$ cat src/rtl/imem_loader_pkg.sv
// Shared definitions for the instruction-memory loader.
//   state_t        : loader FSM states (CHECK is reachable only with the checksum build)
//   BYTES_PER_WORD : stream bytes packed into one instruction word
//   WORD_W         : instruction word width
package imem_loader_pkg;

    localparam int BYTES_PER_WORD = 4;
    localparam int WORD_W         = 32;

    typedef enum logic [2:0] {
        ST_IDLE  = 3'd0,
        ST_RECV  = 3'd1,
        ST_WRITE = 3'd2,
        ST_CHECK = 3'd3,
        ST_DONE  = 3'd4
    } state_t;

endpackage

$ cat src/rtl/imem_loader_if.sv
// Byte-stream input and instruction-memory write port of the loader.
//   byte_in/byte_valid/byte_ready : valid/ready byte stream into the loader
//   we/waddr/wdata                : one write pulse per packed word
// Modports: slave = loader side, master = host/memory side.
interface imem_loader_if #(
    parameter int ADDR_W = 8
);
    import imem_loader_pkg::*;

    logic [7:0]        byte_in;
    logic              byte_valid;
    logic              byte_ready;
    logic              we;
    logic [ADDR_W-1:0] waddr;
    logic [WORD_W-1:0] wdata;

    modport slave (
        input  byte_in, byte_valid,
        output byte_ready, we, waddr, wdata
    );

    modport master (
        output byte_in, byte_valid,
        input  byte_ready, we, waddr, wdata
    );
endinterface

$ cat src/rtl/imem_loader_byte_packer.sv
// Packs accepted stream bytes big-endian into one instruction word.
//   clk, rst       : clock, synchronous active-high reset
//   clear          : drop the partial word and restart at byte 0
//   accept         : data_byte is consumed this cycle
//   data_byte      : incoming byte
//   word           : packed word (byte 0 in the MSB lane)
//   last_byte      : the next accepted byte completes the word
module imem_loader_byte_packer
    import imem_loader_pkg::*;
(
    input  logic              clk,
    input  logic              rst,
    input  logic              clear,
    input  logic              accept,
    input  logic [7:0]        data_byte,
    output logic [WORD_W-1:0] word,
    output logic              last_byte
);

    logic [1:0] cnt;

    assign last_byte = (cnt == 2'(BYTES_PER_WORD - 1));

    always_ff @(posedge clk) begin
        if (rst || clear) begin
            cnt  <= '0;
            word <= '0;
        end else if (accept) begin
            cnt <= cnt + 2'd1;
            // Lane k sits at bits [31-8k -: 8], so the first byte lands in the MSB.
            for (int k = 0; k < BYTES_PER_WORD; k++) begin
                if (cnt == 2'(k)) word[WORD_W-1-8*k -: 8] <= data_byte;
            end
        end
    end

endmodule

$ cat src/rtl/imem_loader.sv
// Program loader: streams bytes into 32-bit big-endian words and writes them
// to instruction memory at word addresses 0,1,2,... while holding the core.
//   reloj, reset : clock, synchronous active-high reset
//   start        : begin a load (honoured only when idle or done)
//   word_count   : words to load, clamped to 2**ADDR_W
//   bus          : byte stream in, memory write port out (imem_loader_if.slave)
//   cpu_hold     : keeps the core parked while a load is in progress
//   busy, done   : load in progress / load finished (level)
//   err          : checksum mismatch
// Build option IMEM_LOADER_CHECKSUM_EN: after the last word, one extra byte
// is taken and err is set when it does not zero the mod-256 byte sum.
module imem_loader
    import imem_loader_pkg::*;
#(
    parameter int ADDR_W = 8
) (
    input  logic              reloj,
    input  logic              reset,
    input  logic              start,
    input  logic [ADDR_W:0]   word_count,
    imem_loader_if.slave      bus,
    output logic              cpu_hold,
    output logic              busy,
    output logic              done,
    output logic              err
);

    localparam logic [ADDR_W:0] MAX_WORDS = {1'b1, {ADDR_W{1'b0}}};

    state_t            state, state_nx;
    logic [ADDR_W-1:0] ptr;
    logic [ADDR_W:0]   remaining;
    logic [ADDR_W:0]   count_clamped;
    logic              accept, pk_clear, last_byte, start_load;

    assign count_clamped = (word_count > MAX_WORDS) ? MAX_WORDS : word_count;
    assign bus.waddr     = ptr;
    assign cpu_hold      = busy;
    assign done          = (state == ST_DONE);

    imem_loader_byte_packer u_packer (
        .clk       (reloj),
        .rst       (reset),
        .clear     (pk_clear),
        .accept    (accept),
        .data_byte (bus.byte_in),
        .word      (bus.wdata),
        .last_byte (last_byte)
    );

`ifdef IMEM_LOADER_CHECKSUM_EN
    logic       check_take;
    logic [7:0] sum;
    logic [7:0] total;
    logic       err_q;

    assign total = sum + bus.byte_in;
    assign err   = err_q;
`endif

    always_ff @(posedge reloj) begin
        if (reset) state <= ST_IDLE;
        else       state <= state_nx;
    end

    always_comb begin
        state_nx       = state;
        accept         = 1'b0;
        pk_clear       = 1'b0;
        start_load     = 1'b0;
        bus.byte_ready = 1'b0;
        bus.we         = 1'b0;
        busy           = 1'b0;
`ifdef IMEM_LOADER_CHECKSUM_EN
        check_take     = 1'b0;
`endif
        case (state)
            ST_IDLE, ST_DONE: begin
                if (start) begin
                    // A zero-length load finishes at once and writes nothing.
                    if (count_clamped == '0) begin
                        state_nx = ST_DONE;
                    end else begin
                        state_nx   = ST_RECV;
                        start_load = 1'b1;
                        pk_clear   = 1'b1;
                    end
                end
            end
            ST_RECV: begin
                bus.byte_ready = 1'b1;
                busy           = 1'b1;
                accept         = bus.byte_valid;
                if (bus.byte_valid && last_byte) state_nx = ST_WRITE;
            end
            ST_WRITE: begin
                bus.we   = 1'b1;
                busy     = 1'b1;
                pk_clear = 1'b1;
                if (remaining == (ADDR_W+1)'(1)) begin
`ifdef IMEM_LOADER_CHECKSUM_EN
                    state_nx = ST_CHECK;
`else
                    state_nx = ST_DONE;
`endif
                end else begin
                    state_nx = ST_RECV;
                end
            end
`ifdef IMEM_LOADER_CHECKSUM_EN
            ST_CHECK: begin
                bus.byte_ready = 1'b1;
                busy           = 1'b1;
                if (bus.byte_valid) begin
                    check_take = 1'b1;
                    state_nx   = ST_DONE;
                end
            end
`endif
            default: state_nx = ST_IDLE;
        endcase
    end

    always_ff @(posedge reloj) begin
        if (reset) begin
            ptr       <= '0;
            remaining <= '0;
        end else if (start_load) begin
            ptr       <= '0;
            remaining <= count_clamped;
        end else if (bus.we) begin
            // A full 2**ADDR_W load wraps ptr to 0 only after its final write.
            ptr       <= ptr + ADDR_W'(1);
            remaining <= remaining - (ADDR_W+1)'(1);
        end
    end

`ifdef IMEM_LOADER_CHECKSUM_EN
    always_ff @(posedge reloj) begin
        if (reset) begin
            sum   <= '0;
            err_q <= 1'b0;
        end else if (start_load) begin
            sum   <= '0;
            err_q <= 1'b0;
        end else if (accept) begin
            sum <= total;
        end else if (check_take) begin
            err_q <= (total != 8'd0);
        end
    end
`else
    assign err = 1'b0;
`endif

endmodule

$ cat src/flat_wrapper.sv
// flat-port wrapper written by rule: the top's interface ports become plain ports
module imem_loader_flat import imem_loader_pkg::*;
#(
    parameter int ADDR_W = 8
)
  (reloj, reset, start, word_count, cpu_hold, busy, done, err, bus_byte_in, bus_byte_valid, bus_byte_ready, bus_we, bus_waddr, bus_wdata);
  imem_loader_if #(.ADDR_W(ADDR_W)) bus_i ();
  input  logic reloj;
  input  logic reset;
  input  logic start;
  input  logic [ADDR_W:0] word_count;
  output logic cpu_hold;
  output logic busy;
  output logic done;
  output logic err;
  input wire logic [$bits(bus_i.byte_in)-1:0] bus_byte_in;
  input wire logic [$bits(bus_i.byte_valid)-1:0] bus_byte_valid;
  output wire logic [$bits(bus_i.byte_ready)-1:0] bus_byte_ready;
  output wire logic [$bits(bus_i.we)-1:0] bus_we;
  output wire logic [$bits(bus_i.waddr)-1:0] bus_waddr;
  output wire logic [$bits(bus_i.wdata)-1:0] bus_wdata;
  assign bus_i.byte_in = bus_byte_in;
  assign bus_i.byte_valid = bus_byte_valid;
  assign bus_byte_ready = bus_i.byte_ready;
  assign bus_we = bus_i.we;
  assign bus_waddr = bus_i.waddr;
  assign bus_wdata = bus_i.wdata;
  imem_loader #(.ADDR_W(ADDR_W)) u_core (.reloj(reloj), .reset(reset), .start(start), .word_count(word_count), .bus(bus_i), .cpu_hold(cpu_hold), .busy(busy), .done(done), .err(err));
endmodule
$ cat config.mk
export PLATFORM = ihp-sg13g2
export DESIGN_NAME = imem_loader_flat
export DESIGN_NICKNAME = d
export VERILOG_FILES = /design/src/rtl/imem_loader_pkg.sv /design/src/rtl/imem_loader_if.sv /design/src/rtl/imem_loader_byte_packer.sv /design/src/rtl/imem_loader.sv /design/src/flat_wrapper.sv
export SDC_FILE = /design/constraint.sdc
export NUM_CORES = 1
export LEC_CHECK = 0
export ABC_AREA = 1
export BUFFER_PORTS_ARGS = -buffer_cell sg13g2_buf_4
export CORE_UTILIZATION = 50
export CTS_CLUSTER_DIAMETER = 120
export DETAILED_ROUTE_END_ITERATION = 6
export PLACE_DENSITY = 0.9
export REMOVE_ABC_BUFFERS = 1
export SETUP_SLACK_MARGIN = 0.5
export SYNTH_ARGS = -nofsm -noshare
export SYNTH_HDL_FRONTEND = slang
export SYNTH_HIERARCHICAL = 1
export SYNTH_SLANG_ARGS = --single-unit
$ cat constraint.sdc
create_clock -name reloj -period 1.27 [get_ports reloj]
set_input_delay 0.254 -clock reloj [delete_from_list [all_inputs] [get_ports reloj]]
set_output_delay 0.254 -clock reloj [all_outputs]
set_load 0.01 [all_outputs]
$ cat ihp-sg13g2_excerpts/config.mk
# From ihp-sg13g2/config.mk (excerpt)
# The design's config.mk overrides what is set with ?=.
export DONT_USE_CELLS += \
sg13g2_lgcp_1 \
sg13g2_sighold \
sg13g2_slgcp_1 \
sg13g2_dfrbp_2
export MIN_ROUTING_LAYER    ?= Metal2
export MAX_ROUTING_LAYER    ?= Metal5
$ cat ihp-sg13g2_excerpts/tech.lef
# From ihp-sg13g2/lef/sg13g2_tech.lef (excerpt)
LAYER Metal2
  TYPE ROUTING ;
  DIRECTION VERTICAL ;
  PITCH 0.48 ;
  WIDTH 0.20 ;
END Metal2
LAYER Metal3
  TYPE ROUTING ;
  DIRECTION HORIZONTAL ;
  PITCH 0.42 ;
  WIDTH 0.20 ;
END Metal3
LAYER Metal4
  TYPE ROUTING ;
  DIRECTION VERTICAL ;
  PITCH 0.48 ;
  WIDTH 0.20 ;
END Metal4
LAYER Metal5
  TYPE ROUTING ;
  DIRECTION HORIZONTAL ;
  PITCH 0.42 ;
  WIDTH 0.20 ;
END Metal5
# From ihp-sg13g2/lef/sg13g2_stdcell.lef (excerpt)
SITE CoreSite
  CLASS CORE ;
  SIZE 0.48 BY 3.78 ;
END CoreSite
$ cat ihp-sg13g2_excerpts/setRC.tcl
# From ihp-sg13g2/setRC.tcl (excerpt)
# Resistance in kohm and capacitance in pF, per um of wire. Final timing uses extracted values instead.
set_layer_rc -layer Metal2 -resistance 2.53519E-03 -capacitance 1.69121E-04
set_layer_rc -layer Metal3 -resistance 1.54329E-03 -capacitance 1.82832E-04
set_layer_rc -layer Metal4 -resistance 6.31424E-04 -capacitance 1.66454E-04
set_layer_rc -layer Metal5 -resistance 6.84051E-04 -capacitance 8.57431E-05
set_wire_rc -signal -resistance 2.07259E-03 -capacitance 1.73072E-04
set_wire_rc -clock -resistance 2.48603E-03 -capacitance 1.44812E-04
$ cat ihp-sg13g2_excerpts/cells.lib
/* An excerpt, not the whole library; the values are those that the flow read. It holds, for a
   selection of cell families, the type with the most instances after synthesis (run 1). Some cells
   of the worst setup path after layout (run 1) are included. Delay tables are given for some arcs
   of that path, cut to the rows and columns near its slews and loads. Other cells, attributes and
   tables are omitted. */
/* ihp-sg13g2/lib/sg13g2_stdcell_typ_1p20V_25C.lib */
library (sg13g2_stdcell_typ_1p20V_25C) {
  delay_model : table_lookup;
  capacitive_load_unit (1,pf);
  leakage_power_unit : "1pW";
  time_unit : "1ns";
  voltage_unit : "1V";
  nom_temperature : 25;
  nom_voltage : 1.2;
  operating_conditions (sg13g2_stdcell_typ_1p20V_25C) {
    process : 1;
    temperature : 25;
    voltage : 1.2;
  }
  lu_table_template (TIMING_DELAY_7x7ds1) {
    variable_1 : input_net_transition;
    variable_2 : total_output_net_capacitance;
  }
  cell (sg13g2_buf_2) {
    area : 9.072;
    pin (X) {
      direction : "output";
      function : "A";
      timing () {
        related_pin : "A";
        timing_sense : positive_unate;
        timing_type : combinational;
        cell_rise (TIMING_DELAY_7x7ds1) {
          index_1 ("0.0186, 0.0966");
          index_2 ("0.001, 0.0468");
          values ( \
            "0.0560683, 0.126202", \
            "0.0935084, 0.164723" \
          );
        }
      }
    }
    pin (A) {
      direction : "input";
      capacitance : 0.00261926;
    }
  }
  cell (sg13g2_dfrbpq_1) {
    area : 48.9888;
    cell_leakage_power : 510.516;
    pin (Q) {
      direction : "output";
      function : "IQ";
    }
    pin (CLK) {
      direction : "input";
      capacitance : 0.00276968;
    }
    pin (D) {
      direction : "input";
      capacitance : 0.00141962;
    }
    pin (RESET_B) {
      direction : "input";
      capacitance : 0.00508666;
    }
    ff (IQ,IQN) {
      clear : "RESET_B'";
      clocked_on : "CLK";
      next_state : "D";
    }
  }
  cell (sg13g2_dfrbpq_2) {
    area : 50.8032;
    pin (Q) {
      direction : "output";
      function : "IQ";
      timing () {
        related_pin : "CLK";
        timing_sense : non_unate;
        timing_type : rising_edge;
        cell_rise (TIMING_DELAY_7x7ds1) {
          index_1 ("0.0186, 0.0966");
          index_2 ("0.001, 0.0468, 0.078");
          values ( \
            "0.167479, 0.239245, 0.282804", \
            "0.205028, 0.276785, 0.320311" \
          );
        }
      }
    }
    pin (CLK) {
      direction : "input";
      capacitance : 0.00277906;
    }
    pin (D) {
      direction : "input";
      capacitance : 0.00142328;
    }
    pin (RESET_B) {
      direction : "input";
      capacitance : 0.00513072;
    }
    ff (IQ,IQN) {
      clear : "RESET_B'";
      clocked_on : "CLK";
      next_state : "D";
    }
  }
  cell (sg13g2_inv_2) {
    area : 7.2576;
    pin (Y) {
      direction : "output";
      function : "!(A)";
      timing () {
        related_pin : "A";
        timing_sense : negative_unate;
        timing_type : combinational;
        cell_fall (TIMING_DELAY_7x7ds1) {
          index_1 ("0.0966, 0.174, 0.3294");
          index_2 ("0.001, 0.0468, 0.078");
          values ( \
            "0.0342181, 0.117249, 0.15504", \
            "0.0429622, 0.15119, 0.195612", \
            "0.0539328, 0.201876, 0.259013" \
          );
        }
      }
    }
    pin (A) {
      direction : "input";
      capacitance : 0.00567488;
    }
  }
  cell (sg13g2_nand2_1) {
    area : 7.2576;
    cell_leakage_power : 81.2456;
    pin (Y) {
      direction : "output";
      function : "!(A*B)";
    }
    pin (A) {
      direction : "input";
      capacitance : 0.00288593;
    }
    pin (B) {
      direction : "input";
      capacitance : 0.00297812;
    }
  }
  cell (sg13g2_nand2_2) {
    area : 10.8864;
    pin (Y) {
      direction : "output";
      function : "!(A*B)";
      timing () {
        related_pin : "A";
        timing_sense : negative_unate;
        timing_type : combinational;
        cell_fall (TIMING_DELAY_7x7ds1) {
          index_1 ("0.0186, 0.0966");
          index_2 ("0.001, 0.0468");
          values ( \
            "0.027759, 0.128487", \
            "0.0486642, 0.169885" \
          );
        }
      }
    }
    pin (A) {
      direction : "input";
      capacitance : 0.00559162;
    }
    pin (B) {
      direction : "input";
      capacitance : 0.00571313;
    }
  }
  cell (sg13g2_nor2_1) {
    area : 7.2576;
    cell_leakage_power : 82.9235;
    pin (Y) {
      direction : "output";
      function : "!(A+B)";
    }
    pin (A) {
      direction : "input";
      capacitance : 0.00304068;
    }
    pin (B) {
      direction : "input";
      capacitance : 0.00291906;
    }
  }
  cell (sg13g2_nor2b_1) {
    area : 9.072;
    pin (Y) {
      direction : "output";
      function : "!(A+!B_N)";
      timing () {
        related_pin : "A";
        timing_sense : negative_unate;
        timing_type : combinational;
        cell_rise (TIMING_DELAY_7x7ds1) {
          index_1 ("0.0186, 0.0966");
          index_2 ("0.001, 0.0234");
          values ( \
            "0.035322, 0.168088", \
            "0.0582541, 0.20336" \
          );
        }
      }
    }
    pin (A) {
      direction : "input";
      capacitance : 0.00292348;
    }
    pin (B_N) {
      direction : "input";
      capacitance : 0.00226593;
    }
  }
}
The excerpt's cells in the synthesized netlist (run 1)
Cells by type: nor2_1 (count 78, area 566.1 µm²); nand2_1 (count 69, area 500.8 µm²); dfrbpq_1 (count 54, area 2645.4 µm²); nor2b_1 (count 14, area 127.0 µm²); nand2_2 (count 8, area 87.1 µm²); buf_2 (count 6, area 54.4 µm²); types not in the excerpt (22) (count 153, area 1375.3 µm²); all cells (count 382, area 5356.1 µm²).

Cell delays on the worst setup path of the routed design (run 1)
Extracted parasitics: loads include the wires, and delays are computed at the effective capacitance, not at the whole load.

Kind: flip-flop to flip-flop. Clock arrival at the launching flip-flop: 0.2371 ns.

Arc by arc: dfrbpq_2 (arc CLK -> Q, edge in and out rise -> rise, wire delay to the input 0.0000 ns, slew at the input 0.0520 ns, fanout 2, output load 0.0221 pF, arc delay 0.2163 ns); inv_4 (arc A -> Y, edge in and out rise -> fall, wire delay to the input 0.0006 ns, slew at the input 0.0568 ns, fanout 2, output load 0.0136 pF, arc delay 0.0335 ns); nor3_2 (arc B -> Y, edge in and out fall -> rise, wire delay to the input 0.0002 ns, slew at the input 0.0223 ns, fanout 2, output load 0.0158 pF, arc delay 0.1322 ns); inv_2 (arc A -> Y, edge in and out rise -> fall, wire delay to the input 0.0001 ns, slew at the input 0.1316 ns, fanout 2, output load 0.0093 pF, arc delay 0.0553 ns); nor2b_1 (arc A -> Y, edge in and out fall -> rise, wire delay to the input 0.0001 ns, slew at the input 0.0376 ns, fanout 1, output load 0.0034 pF, arc delay 0.0557 ns); buf_2 (arc A -> X, edge in and out rise -> rise, wire delay to the input 0.0000 ns, slew at the input 0.0496 ns, fanout 4, output load 0.0320 pF, arc delay 0.1183 ns); nand3_1 (arc A -> Y, edge in and out rise -> fall, wire delay to the input 0.0006 ns, slew at the input 0.0748 ns, fanout 3, output load 0.0138 pF, arc delay 0.1449 ns); buf_2 (arc A -> X, edge in and out fall -> fall, wire delay to the input 0.0002 ns, slew at the input 0.1392 ns, fanout 1, output load 0.0138 pF, arc delay 0.1282 ns); buf_8 (arc A -> X, edge in and out fall -> fall, wire delay to the input 0.0002 ns, slew at the input 0.0369 ns, fanout 4, output load 0.0268 pF, arc delay 0.0807 ns); nand2_2 (arc A -> Y, edge in and out fall -> rise, wire delay to the input 0.0005 ns, slew at the input 0.0256 ns, fanout 1, output load 0.0071 pF, arc delay 0.0313 ns); nand2_2 (arc A -> Y, edge in and out rise -> fall, wire delay to the input 0.0000 ns, slew at the input 0.0295 ns, fanout 1, output load 0.0058 pF, arc delay 0.0415 ns); nor2_1 (arc A -> Y, edge in and out fall -> rise, wire delay to the input 0.0001 ns, slew at the input 0.0369 ns, fanout 1, output load 0.0025 pF, arc delay 0.0561 ns).

Arrival: 1.3338 ns. Required time: 1.3908 ns. Setup slack: 0.0570 ns.

==> summary.md, run 1 <==
| Metric | Value |
|---|---|
| Power density cells | 440 nW/µm² |
| Count of unique library cells instantiated by Yosys | 28 |
| Critical path start-end classification | reg2reg |
| CP Data Required Time | 1390 ps |
| HP Class | in2reg |
| Area used by sequential logic in the layout | 2730 µm² |
| Leading cell type in the layout, fill and taps excluded | buf_1 |
| R2r startpoint | u_core/state[0] |
| Transition at the pin with the smallest max-transition slack | 239 ps |
| CTS Buf Count | 9 |
| Post-route setup TNS | 0 ps |
| Detailed placement HPWL | 8530 µm |
| Via count normalized by instance count | 5.42 |
| Top cells by area, synth | dfrbpq_1 (49%), nor2_1 (11%), nand2_1 (9.3%), inv_1 (4.2%), a21oi_1 (3.2%) |
| Hold_buf cts | 0 |
| Vert. Die Dim | 139 µm |
| Depth of the worst register-to-register path | 11 |
| Dominant cell type by area after synthesis | dfrbpq_1 |
| Final weighted congestion in routability-driven placement | 0.509 |
| Sequential-to-total area share from yosys stat | 49.4% |
| Minimum clock period | 1210 ps |
| Crit path max-delay family | simple AND/OR/NAND/NOR gates |
| Metal4 routed wirelength | 948 µm |
| Antenna viol nets, final | 0 |
| CTS Root Cell | buf_4 |
| Crit. Startpoint | u_core/state[0] |
| Critical hold path startpoint | reset |
| I/O Buffers | 65 |
| Total Routing Usage GR | 9.10% |
| Max-Cap Viols | 0 |
| Slowest cell on the critical path | dfrbpq_2 |
| TritonCTS clock tree | built |
| Number of max-fanout violations in the final report | 0 |
| CTS HTree Levels | 3 |
| Yosys top cell area share | 49.4% |
| I/O pin count | 67 |
| Static power due to leakage | 215 nW |
| Count of TritonRoute iterations in the first routing pass | 5 |
| Worst setup SP type | register |
| Final period utilization | 95.5% |
| Starting DRC count in detailed routing | 382 |
| Largest stage delay, worst path | 220 ps |
| Num tapcells | 0 |
| Chain of cells forming the critical path | inv_4, nor3_2, inv_2, nor2b_1, buf_2, nand3_1, buf_2, buf_8, nand2_2, nand2_2, nor2_1 |
| R2R setup slack | 60 ps |
| Count of clock tree sinks | 54 |
| Fillcell total | 386 |
| Setup Skew | 6.87 ps |
| Share of layout cells above drive strength 1 | 43.8% |
| Signal arrival time at the worst endpoint | 1330 ps |
| Number of instances in the synthesized netlist | 382 |
| Hold EP | u_core/state[1] |
| Final-report setup violation count | 0 |
| Via count of the first global-routing pass | 3011 |
| Die X | 139 µm |
| Final routed wire length divided by cell count | 22.6 µm |
| Sum of buffers and inverters on the critical path | 5 |
| Number of diodes | 0 |
| Syn_area_per_cell | 14.0 µm² |
| Syn. warnings | 5 |
| Detailed-route via count | 3257 |
| Combined area of all synthesized cells | 5360 µm² |
| Effective utilization at floorplan | 50.9% |
| Post-layout total power | 3.76 mW |
| Most frequent cells in the layout | buf_1 (68), tiehi (54), buf_8 (53), nor2_1 (52), dfrbpq_2 (45) |
| Number of slew-limit violations in the final report | 0 |
| Number of antenna violations at the first check in global routing | 0 |
| Multi-input gate area in the final layout | 2630 µm² |
| Clock-pin slew reported for the worst setup and hold paths after clock tree synthesis | 50 ps |
| Number of endpoints with negative hold slack in the final report | 0 |
| Fmax | 824 MHz |
| Clock Path Buffers | 2 |
| Final net count | 622 |
| Core Box Area | 10500 µm² |
| RR Endpoint | u_core/u_packer/word[15] |
| Peak ir drop on the vdd network | 5.23 mV |
| Result of the run | finished, final reports clean |
| Total global routing overflow | 0 |
| Source-to-sink clock delay at the later pin of the worst-skew pair | 240 ps |
| Nature of the critical path endpoint | register |
| Setup repair after global routing missed its margin | yes |
| Flop and latch count out of synthesis | 54 |
| Total DRC errors in the routed layout | 0 |
| First-pass GRT wire length | 19800 µm |
| Maximum number of pins on one net before global-route repair | 9 |
| Hold Path Cell Cnt | 2 |
| Wire length after detailed routing | 13600 µm |
| Area of the die | 19200 µm² |
| Standard-cell rows | 27 |
| Metal2 Routed Length | 7470 µm |
| Area Overhead vs Synth | 59.5% |
| Top Metal Used | Metal5 |
| Top fanout value on the critical path | 4 |
| Metal3 Routed Length | 5130 µm |
| Worst slew margin relative to its limit | 90.5% |
-- synth_stat cells --
cell / instances
buf_4: 3
nand4_1: 3
tielo: 1
nor3_1: 12
and3_1: 1
inv_1: 41
nor2b_1: 14
nor2_2: 11
tiehi: 2
dfrbpq_1: 54
buf_2: 6
xnor2_1: 4
nor4_2: 2
nor3_2: 1
nor4_1: 1
nand2b_1: 19
nand3_1: 16
nand2_2: 8
buf_1: 2
a21o_1: 1
a21oi_1: 19
nor2_1: 78
buf_8: 2
inv_4: 1
nor2b_2: 1
o21ai_1: 9
xor2_1: 1
nand2_1: 69
-- state kept, by name, indices dropped and copies added (netlist names) --
name and flops:
u_core/remaining 9, u_core/state 3, u_core/u_packer/word 32, u_core/u_packer/cnt 2, u_core/bus.waddr 8
-- area by class of cell --
type                       instances  area share (%)
sequential                        54            31.9
multi-input combinational        270            30.8
timing repair buffer             169            27.8
tie                               55            4.67
inverter                          42            3.17
clock buffer                       9            1.53
clock inverter                     2           0.127
-- worst max-delay path by stage --
| stage | endpoint | cells past startpoint |
|---|---|---|
| after floorplan | u_core/u_packer/cnt[1] | 9 |
| after global placement | u_core/u_packer/word[23] | 11 |
| after detailed placement | u_core/u_packer/word[21] | 11 |
| after CTS | u_core/u_packer/word[14] | 11 |
| after global routing | u_core/u_packer/word[4] | 10 |
| final | u_core/u_packer/word[15] | 11 |
-- metal layers --
layer / track usage, % / vias up
Metal5: 0 / -
Metal4: 0.365 / 2
Metal3: 11.9 / 187
Metal2: 26.0 / 1465
Metal1: - / 1603
-- report_power, final --
part           switching, mW  total (mW)  internal [mW]
Clock                  0.360       0.626          0.266
Combinational          0.354       0.698          0.344
Sequential            0.0457        2.43           2.39
Total                  0.760        3.76           3.00
-- cell families (layout without fill, tap and decap cells) --
kind of cell / after synthesis / in the layout / share of synthesized area (%)
other cells: 3 / 55 / 0.407
compound gates: 29 / 29 / 4.98
buf+inv: 55 / 222 / 7.35
xor+xnor: 5 / 5 / 1.36
flops: 54 / 54 / 49.4
simple gates: 236 / 236 / 36.5
-- per-stage QoR --
step                      util (%)  hold slack [ps]  setup WS (ps)  cell area (µm²)  instances
final                         81.1              186           56.9             8540        601
after detailed placement      63.9              307          -49.1             6730        515
after CTS                     76.9              168            158             8100        579
after floorplan                  -              306           -183             5570        421
after global routing          81.1              159          0.908             8540        601
after global placement        63.9              301           15.2             6730        515
-- timing repair --
action,4_1_cts,5_1_grt
pin swaps,26,27
setup buffers,53,22
endpoints found under the setup margin,99,99
resized for setup,164,63
Power figures use the tool's default switching activity.
==> inputs of run 2 (changes only) <==
--- a/config.mk
+++ b/config.mk
@@ -11,6 +11,7 @@
 export CTS_CLUSTER_DIAMETER = 120
 export DETAILED_ROUTE_END_ITERATION = 6
 export PLACE_DENSITY = 0.9
+export RECOVER_POWER = 100
 export REMOVE_ABC_BUFFERS = 1
 export SETUP_SLACK_MARGIN = 0.5
 export SYNTH_ARGS = -nofsm -noshare
==> run 2 against run 1 <==
Compared with the run above:
- design area decreased by 1.3%
- flip-flop and latch count unchanged
- worst hold slack got worse by 3.1 ps
- cell count unchanged
- global-route usage unchanged
- wire length about the same
- clock power about the same
- critical path type unchanged
- critical endpoint unchanged
- largest cell class unchanged
- highest routed layer unchanged
==> summary.md, run 2 (synthesized netlist as in run 1, its figures left out) <==
| Metric | Value |
|---|---|
| Setup ws final | 49.8 ps (-7.18 ps) |
| Clock-pin slew reported for the worst setup and hold paths after clock tree synthesis | 50 ps (about the same) |
| Clock Path Buffers | 2 (unchanged) |
| Total global routing overflow | 0 (unchanged) |
| Critical hold path startpoint | reset |
| Count of clock tree sinks | 54 (unchanged) |
| I/O Buffers | 65 (unchanged) |
| Core Box Area | 10500 µm² (unchanged) |
| Num tapcells | 0 (unchanged) |
| TritonCTS clock tree | built |
| Final-report setup violation count | 0 (unchanged) |
| R2r startpoint | u_core/state[0] |
| Fmax | 820 MHz (-0.59%) |
| Final weighted congestion in routability-driven placement | 0.509 (unchanged) |
| Wire length after detailed routing | 13500 µm (about the same) |
| Number of endpoints with negative hold slack in the final report | 0 (unchanged) |
| Slowest cell on the critical path | dfrbpq_2 |
| Worst hold slack | 183 ps (-3.05 ps) |
| HP Class | in2reg |
| Maximum number of pins on one net before global-route repair | 9 (unchanged) |
| Via count of the first global-routing pass | 3011 (unchanged) |
| Setup Skew | 6.30 ps (-0.566 ps) |
| Crit path max-delay family | simple AND/OR/NAND/NOR gates |
| Source-to-sink clock delay at the later pin of the worst-skew pair | 240 ps (about the same) |
| Crit. Startpoint | u_core/state[0] |
| Vert. Die Dim | 139 µm (unchanged) |
| Count of TritonRoute iterations in the first routing pass | 5 (unchanged) |
| Chain of cells forming the critical path | inv_4, nor3_2, inv_2, nor2b_1, buf_2, nand3_1, buf_2, buf_8, nand2_2, nand2_2, nor2_1 |
| CTS Root Cell | buf_4 |
| Detailed placement HPWL | 8530 µm (unchanged) |
| Share of layout cells above drive strength 1 | 36.3% (-7.5 points) |
| Critical path start-end classification | reg2reg |
| Setup repair after global routing missed its margin | yes |
| I/O pin count | 67 (unchanged) |
| Top fanout value on the critical path | 4 (unchanged) |
| Number of max-fanout violations in the final report | 0 (unchanged) |
| Power density cells | 443 nW/µm² (+0.73%) |
| Effective utilization at floorplan | 50.9% (unchanged) |
| Final net count | 622 (unchanged) |
| Total DRC errors in the routed layout | 0 (unchanged) |
| Area of the die | 19200 µm² (unchanged) |
| Minimum clock period | 1220 ps (+7.18 ps) |
| Sum of buffers and inverters on the critical path | 5 (unchanged) |
| Post-route setup TNS | 0 ps (unchanged) |
| First-pass GRT wire length | 19800 µm (unchanged) |
| Total Routing Usage GR | 9.10% (unchanged) |
| Detailed-route via count | 3237 (-0.61%) |
| Result of the run | finished, final reports clean |
| Max-Cap Viols | 0 (unchanged) |
| Signal arrival time at the worst endpoint | 1340 ps (about the same) |
| Number of antenna violations at the first check in global routing | 0 (unchanged) |
| Leading cell type in the layout, fill and taps excluded | buf_1 |
| Worst slew margin relative to its limit | 90.9% (+0.47 points) |
| Transition at the pin with the smallest max-transition slack | 228 ps (-11.7 ps) |
| Antenna viol nets, final | 0 (unchanged) |
| Largest stage delay, worst path | 210 ps (about the same) |
| Number of slew-limit violations in the final report | 0 (unchanged) |
| Nature of the critical path endpoint | register |
| Via count normalized by instance count | 5.39 (-0.61%) |
| Number of diodes | 0 (unchanged) |
| Standard-cell rows | 27 (unchanged) |
| Hold_buf cts | 0 (unchanged) |
| CTS HTree Levels | 3 (unchanged) |
| Most frequent cells in the layout | buf_1 (70), tiehi (54), buf_8 (52), nor2_1 (52), dfrbpq_1 (49) |
| Largest register FFs | 32 (unchanged) |
| Utilization of the core after routing | 80.1% (-1.0 points) |
| Post-layout total power | 3.74 mW (-0.53%) |
| Final routed wire length divided by cell count | 22.5 µm (about the same) |
| Worst-case setup slack after placement | -49.1 ps (unchanged) |
| Starting DRC count in detailed routing | 382 (unchanged) |
| Die X | 139 µm (unchanged) |
| Worst setup SP type | register |
| CP Data Required Time | 1390 ps (about the same) |
| Final period utilization | 96.1% (+0.57 points) |
| Area Overhead vs Synth | 57.5% |
| Static power due to leakage | 214 nW (-0.59%) |
| Biggest register | u_core/u_packer/word |
| Peak ir drop on the vdd network | 5.19 mV (-0.69%) |
| CTS Buf Count | 9 (unchanged) |
run 2: cell type report:
type,instances,area (µm²)
clock buffers,9,131
clock inverters,2,10.9
repair buffers,169,2360
tie cells,55,399
inverters,42,270
flip-flops and latches,54,2650
multi-input cells,270,2610
fillers,420,2100
run 2: worst paths after layout:
| check | end | slack [ps] | cells past startpoint |
|---|---|---|---|
| setup / recovery | u_core/u_packer/word[15] | 50 | 11 |
| hold / removal | u_core/state[1] | 180 | 2 |
| setup reg to reg | u_core/u_packer/word[15] | 50 | 11 |
| hold reg to reg | u_core/u_packer/word[19] | 360 | 2 |
run 2: power by group:
| part | internal (mW) | switching (mW) |
|---|---|---|
| logic | 0.335 | 0.351 |
| clock network | 0.266 | 0.361 |
| registers | 2.38 | 0.0457 |
run 2: metrics by stage:
stage / std cells / instance area (µm²)
global route: 601 / 8430
floorplan: 421 / 5570
global placement: 515 / 6730
CTS: 579 / 8100
detailed placement: 515 / 6730
finish: 601 / 8430
run 2: per-layer routing:
layer   wire (µm)  vias up  track usage, %
Metal5          3        -               0
Metal4       1150        2           0.365
Metal3       5080      201            11.9
Metal2       7310     1425            26.0
Metal1          -     1609               -
run 2: timing repair:
| item | in CTS | in global routing |
|---|---|---|
| gates cloned | 0 | 0 |
| endpoints found under the setup margin | 99 | 99 |
| gates resized for setup | 164 | 63 |
| pin swaps | 26 | 27 |
| setup buffers | 53 | 22 |
==> inputs of run 3 (changes only) <==
--- a/config.mk
+++ b/config.mk
@@ -16,5 +16,4 @@
 export SETUP_SLACK_MARGIN = 0.5
 export SYNTH_ARGS = -nofsm -noshare
 export SYNTH_HDL_FRONTEND = slang
-export SYNTH_HIERARCHICAL = 1
 export SYNTH_SLANG_ARGS = --single-unit
==> run 3 against run 2 <==
Compared with the run above:
- the run now ends with negative setup slack unresolved
- sequential share of layout area fell by 1.6 points
- first-iteration DRC count rose by 46%
- cell count fell by 2.7%
- register-to-register slack got worse by 80 ps
- non-clock buffer count rose by 22
- setup slack got worse by 84 ps
- critical endpoint is now u_core.u_packer.word[14]
- highest routed layer unchanged
==> summary.md, run 3 <==
| Metric | Value |
|---|---|
| Total DRC errors in the routed layout | 0 (unchanged) |
| Num tapcells | 0 (unchanged) |
| Transition at the pin with the smallest max-transition slack | 240 ps (+11.9 ps) |
| Core Box Area | 10000 µm² (-4.6%) |
| Hold_buf cts | 0 (unchanged) |
| Number of diodes | 0 (unchanged) |
| Setup repair after global routing missed its margin | yes |
| Effective utilization at floorplan | 52.5% (+1.7 points) |
| Source-to-sink clock delay at the later pin of the worst-skew pair | 250 ps (about the same) |
| Number of endpoints with negative hold slack in the final report | 0 (unchanged) |
| Final weighted congestion in routability-driven placement | 0.528 (+3.7%) |
| Compound-gate portion of the synthesized area | 11.4% (+6.4 points) |
| Antenna viol nets, final | 0 (unchanged) |
| Share of synthesized cell area in and, or, nand and nor gates | 29.3% (-7.3 points) |
| R2R setup slack | -30 ps (-80 ps) |
| Top cells by instance count after synthesis | nand2_1 (97), dfrbpq_1 (54), nor2_1 (35) |
| Net switching power figure | 0.934 mW (+23%) |
| Dominant cell type by area after synthesis | dfrbpq_1 |
| Top cells by area, synth | dfrbpq_1 (50%), nand2_1 (13%), a21oi_2 (8.3%), nor2_1 (4.8%), nor3_1 (3.3%) |
| RR Endpoint | u_core.u_packer.word[14] |
| Number of instances in the synthesized netlist | 344 (-9.9%) |
| TritonCTS clock tree | built |
| CTS Buf Count | 9 (unchanged) |
| Ys flop type | dfrbpq_1 |
| Number of slew-limit violations in the final report | 0 (unchanged) |
| Worst hold slack | 159 ps (-23.5 ps) |
| Utilization of the core after routing | 88.5% (+8.4 points) |
| Nature of the critical path endpoint | register |
| Combined area of all synthesized cells | 5280 µm² (-1.5%) |
| Most repeated cell in the gate-level netlist after synthesis | nand2_1 |
| Yosys top cell area share | 50.1% (+0.73 points) |
| Detailed-route via count | 3708 (+15%) |
| Worst slew margin relative to its limit | 90.4% (-0.48 points) |
| Flop and latch count out of synthesis | 54 (unchanged) |
| Total Routing Usage GR | 10.8% (+1.7 points) |
| Standard-cell rows | 26 (-3.7%) |
| HP Class | in2reg |
| Setup ws final | -34.1 ps (-83.8 ps) |
| Result of the run | finished with violations |
| Die X | 138 µm (-0.55%) |
| Peak ir drop on the vdd network | 6.43 mV (+24%) |
| Leading cell type in the layout, fill and taps excluded | buf_1 |
| CTS Root Cell | buf_4 |
| Critical hold path startpoint | reset |
| I/O Buffers | 65 (unchanged) |
| Setup Skew | 13.6 ps (+7.27 ps) |
| Crit. Startpoint | u_core.state[2] |
| Fillcell total | 294 (-30%) |
| Syn_area_per_cell | 15.3 µm² (+9.4%) |
| Fraction of synthesized cell area in xor and xnor cells | 1.93% (+0.57 points) |
| Fraction of power consumed by sequential logic | 61.2% (-3.7 points) |
| Count of unique library cells instantiated by Yosys | 29 (+3.6%) |
| Top fanout value on the critical path | 8 (+4) |
| Depth of the worst register-to-register path | 9 (-2) |
| Count of TritonRoute iterations in the first routing pass | 4 (-1) |
| Syn. warnings | 1 (-4) |
| Fmax | 767 MHz (-6.4%) |
| Vert. Die Dim | 138 µm (-0.55%) |
| Clock group share of total power | 17.9% (+1.1 points) |
| Area of the die | 19000 µm² (-1.1%) |
| Via count normalized by instance count | 6.34 (+18%) |
| Sequential-to-total area share from yosys stat | 50.1% (+0.73 points) |
| Max-Cap Viols | 0 (unchanged) |
| Most frequent cells in the layout | buf_1 (87), nand2_2 (65), buf_8 (57), tiehi (54), dfrbpq_1 (46) |
| Final period utilization | 103% (+6.6 points) |
| Number of antenna violations at the first check in global routing | 0 (unchanged) |
| Power density cells | 442 nW/µm² (-0.24%) |
| Via count of the first global-routing pass | 3222 (+7.0%) |
| Final-report setup violation count | 3 (+3) |
| Largest register FFs | 32 (unchanged) |
| CP Data Required Time | 1390 ps (about the same) |
| Dominant combinational cell family by area after synthesis | simple AND/OR/NAND/NOR gates |
| CTS HTree Levels | 3 (unchanged) |
| Clock Path Buffers | 2 (unchanged) |
| First-pass GRT wire length | 23000 µm (+16%) |
| Signal arrival time at the worst endpoint | 1430 ps (+90 ps) |
| Maximum number of pins on one net before global-route repair | 9 (unchanged) |
| Minimum clock period | 1300 ps (+83.8 ps) |
| Biggest register | u_core.u_packer.word |
| Share of layout cells above drive strength 1 | 45.1% (+8.9 points) |
| Number of max-fanout violations in the final report | 0 (unchanged) |
| Critical path start-end classification | reg2reg |
| R2r startpoint | u_core.state[2] |
| Sw Ratio | 23.8% (+3.5 points) |
| Multiplexer share of the synthesized area | 0% (unchanged) |
| Worst setup SP type | register |
| Static power due to leakage | 175 nW (-18%) |
| Detailed placement HPWL | 8680 µm (+1.8%) |
| Failing checks | negative setup slack |
| Logic gate share of total power | 20.8% (+2.4 points) |
| Total global routing overflow | 0 (unchanged) |
| Final net count | 606 (-2.6%) |
| Internal cell power | 3.00 mW (+0.63%) |
| Worst setup path endpoint | u_core.u_packer.word[14] |
| Count of clock tree sinks | 54 (unchanged) |
| Final routed wire length divided by cell count | 33.0 µm (+46%) |
| Area Overhead vs Synth | 68.5% |
| Wire length after detailed routing | 19300 µm (+42%) |
| Clock-pin slew reported for the worst setup and hold paths after clock tree synthesis | 60 ps (about the same) |
| I/O pin count | 67 (unchanged) |
| Starting DRC count in detailed routing | 559 (+46%) |
run 3: final cells by class:
| class | instances | area (µm²) | area share, % |
|---|---|---|---|
| repair buffers | 191 | 2840 | 31.9 |
| flip-flops and latches | 54 | 2660 | 29.9 |
| multi-input cells | 246 | 2650 | 29.8 |
| tie cells | 55 | 399 | 4.49 |
| inverters | 28 | 201 | 2.26 |
| clock buffers | 9 | 131 | 1.47 |
| clock inverters | 2 | 10.9 | 0.122 |
run 3: layer usage:
| metal | global-route usage (%) | wire length (µm) | part of all wire [%] | vias to the layer above |
|---|---|---|---|---|
| Metal1 | - | - | - | 1577 |
| Metal5 | 0 | 20 | 0.10 | - |
| Metal3 | 14.8 | 7050 | 37 | 364 |
| Metal4 | 0.926 | 2800 | 15 | 3 |
| Metal2 | 29.8 | 9420 | 49 | 1764 |
run 3: logic make-up (layout without fill, tap and decap cells):
group,count (synthesis),after routing
other,2,55
AO/OA/AOI/OAI,48,48
XOR/XNOR,7,7
flip-flops,54,54
buffers and inverters,42,230
AND/OR/NAND/NOR,191,191
run 3: critical path, cell delays in order (launching register included):
cell and delay [ps]:
dfrbpq_2 210, buf_2 80, nor3_2 130, buf_2 130
nand2_2 80, nor2_2 130, nand2_2 150, inv_4 90
nand2_1 90, a21oi_2 90
run 3: how the worst min path moves through the flow:
stage / end / slack, ps / depth (start not counted)
final: u_core.state[1] / 160 / 2
after global routing: u_core.state[1] / 130 / 2
after CTS: u_core.state[0] / 140 / 2
after detailed placement: u_core.u_packer.word[29] / 300 / 2
after global placement: u_core.u_packer.word[29] / 300 / 2
after floorplan: u_core.remaining[8] / 300 / 2
run 3: power by group through the flow:
| stage | Clock, mW | Sequential (mW) | Combinational (mW) |
|---|---|---|---|
| finish | 0.705 | 2.41 | 0.819 |
| global placement | 0 | 2.43 | 0.435 |
| floorplan | 0 | 2.42 | 0.270 |
| CTS | 0.652 | 2.41 | 0.598 |
| global route | 0.774 | 2.41 | 0.866 |
| detailed placement | 0 | 2.43 | 0.452 |
run 3: what timing repair did:
action                     CTS  global route
setup endpoints to repair   99            99
setup buffers               65            35
pin swaps                   37            41
resized for setup          192            66
run 3: through the flow:
| stage | worst slack (ps) | power, mW | cell area [µm²] | TNS [ps] | instances |
|---|---|---|---|---|---|
| finish | -34.1 | 3.93 | 8890 | -50.6 | 585 |
| global route | -103 | 4.05 | 8890 | -1200 | 585 |
| floorplan | -1090 | 2.69 | 5460 | -36010 | 383 |
| detailed placement | -100 | 2.88 | 6620 | -751 | 474 |
| CTS | 126 | 3.66 | 8270 | 0 | 550 |
| global placement | 41.8 | 2.86 | 6610 | 0 | 473 |
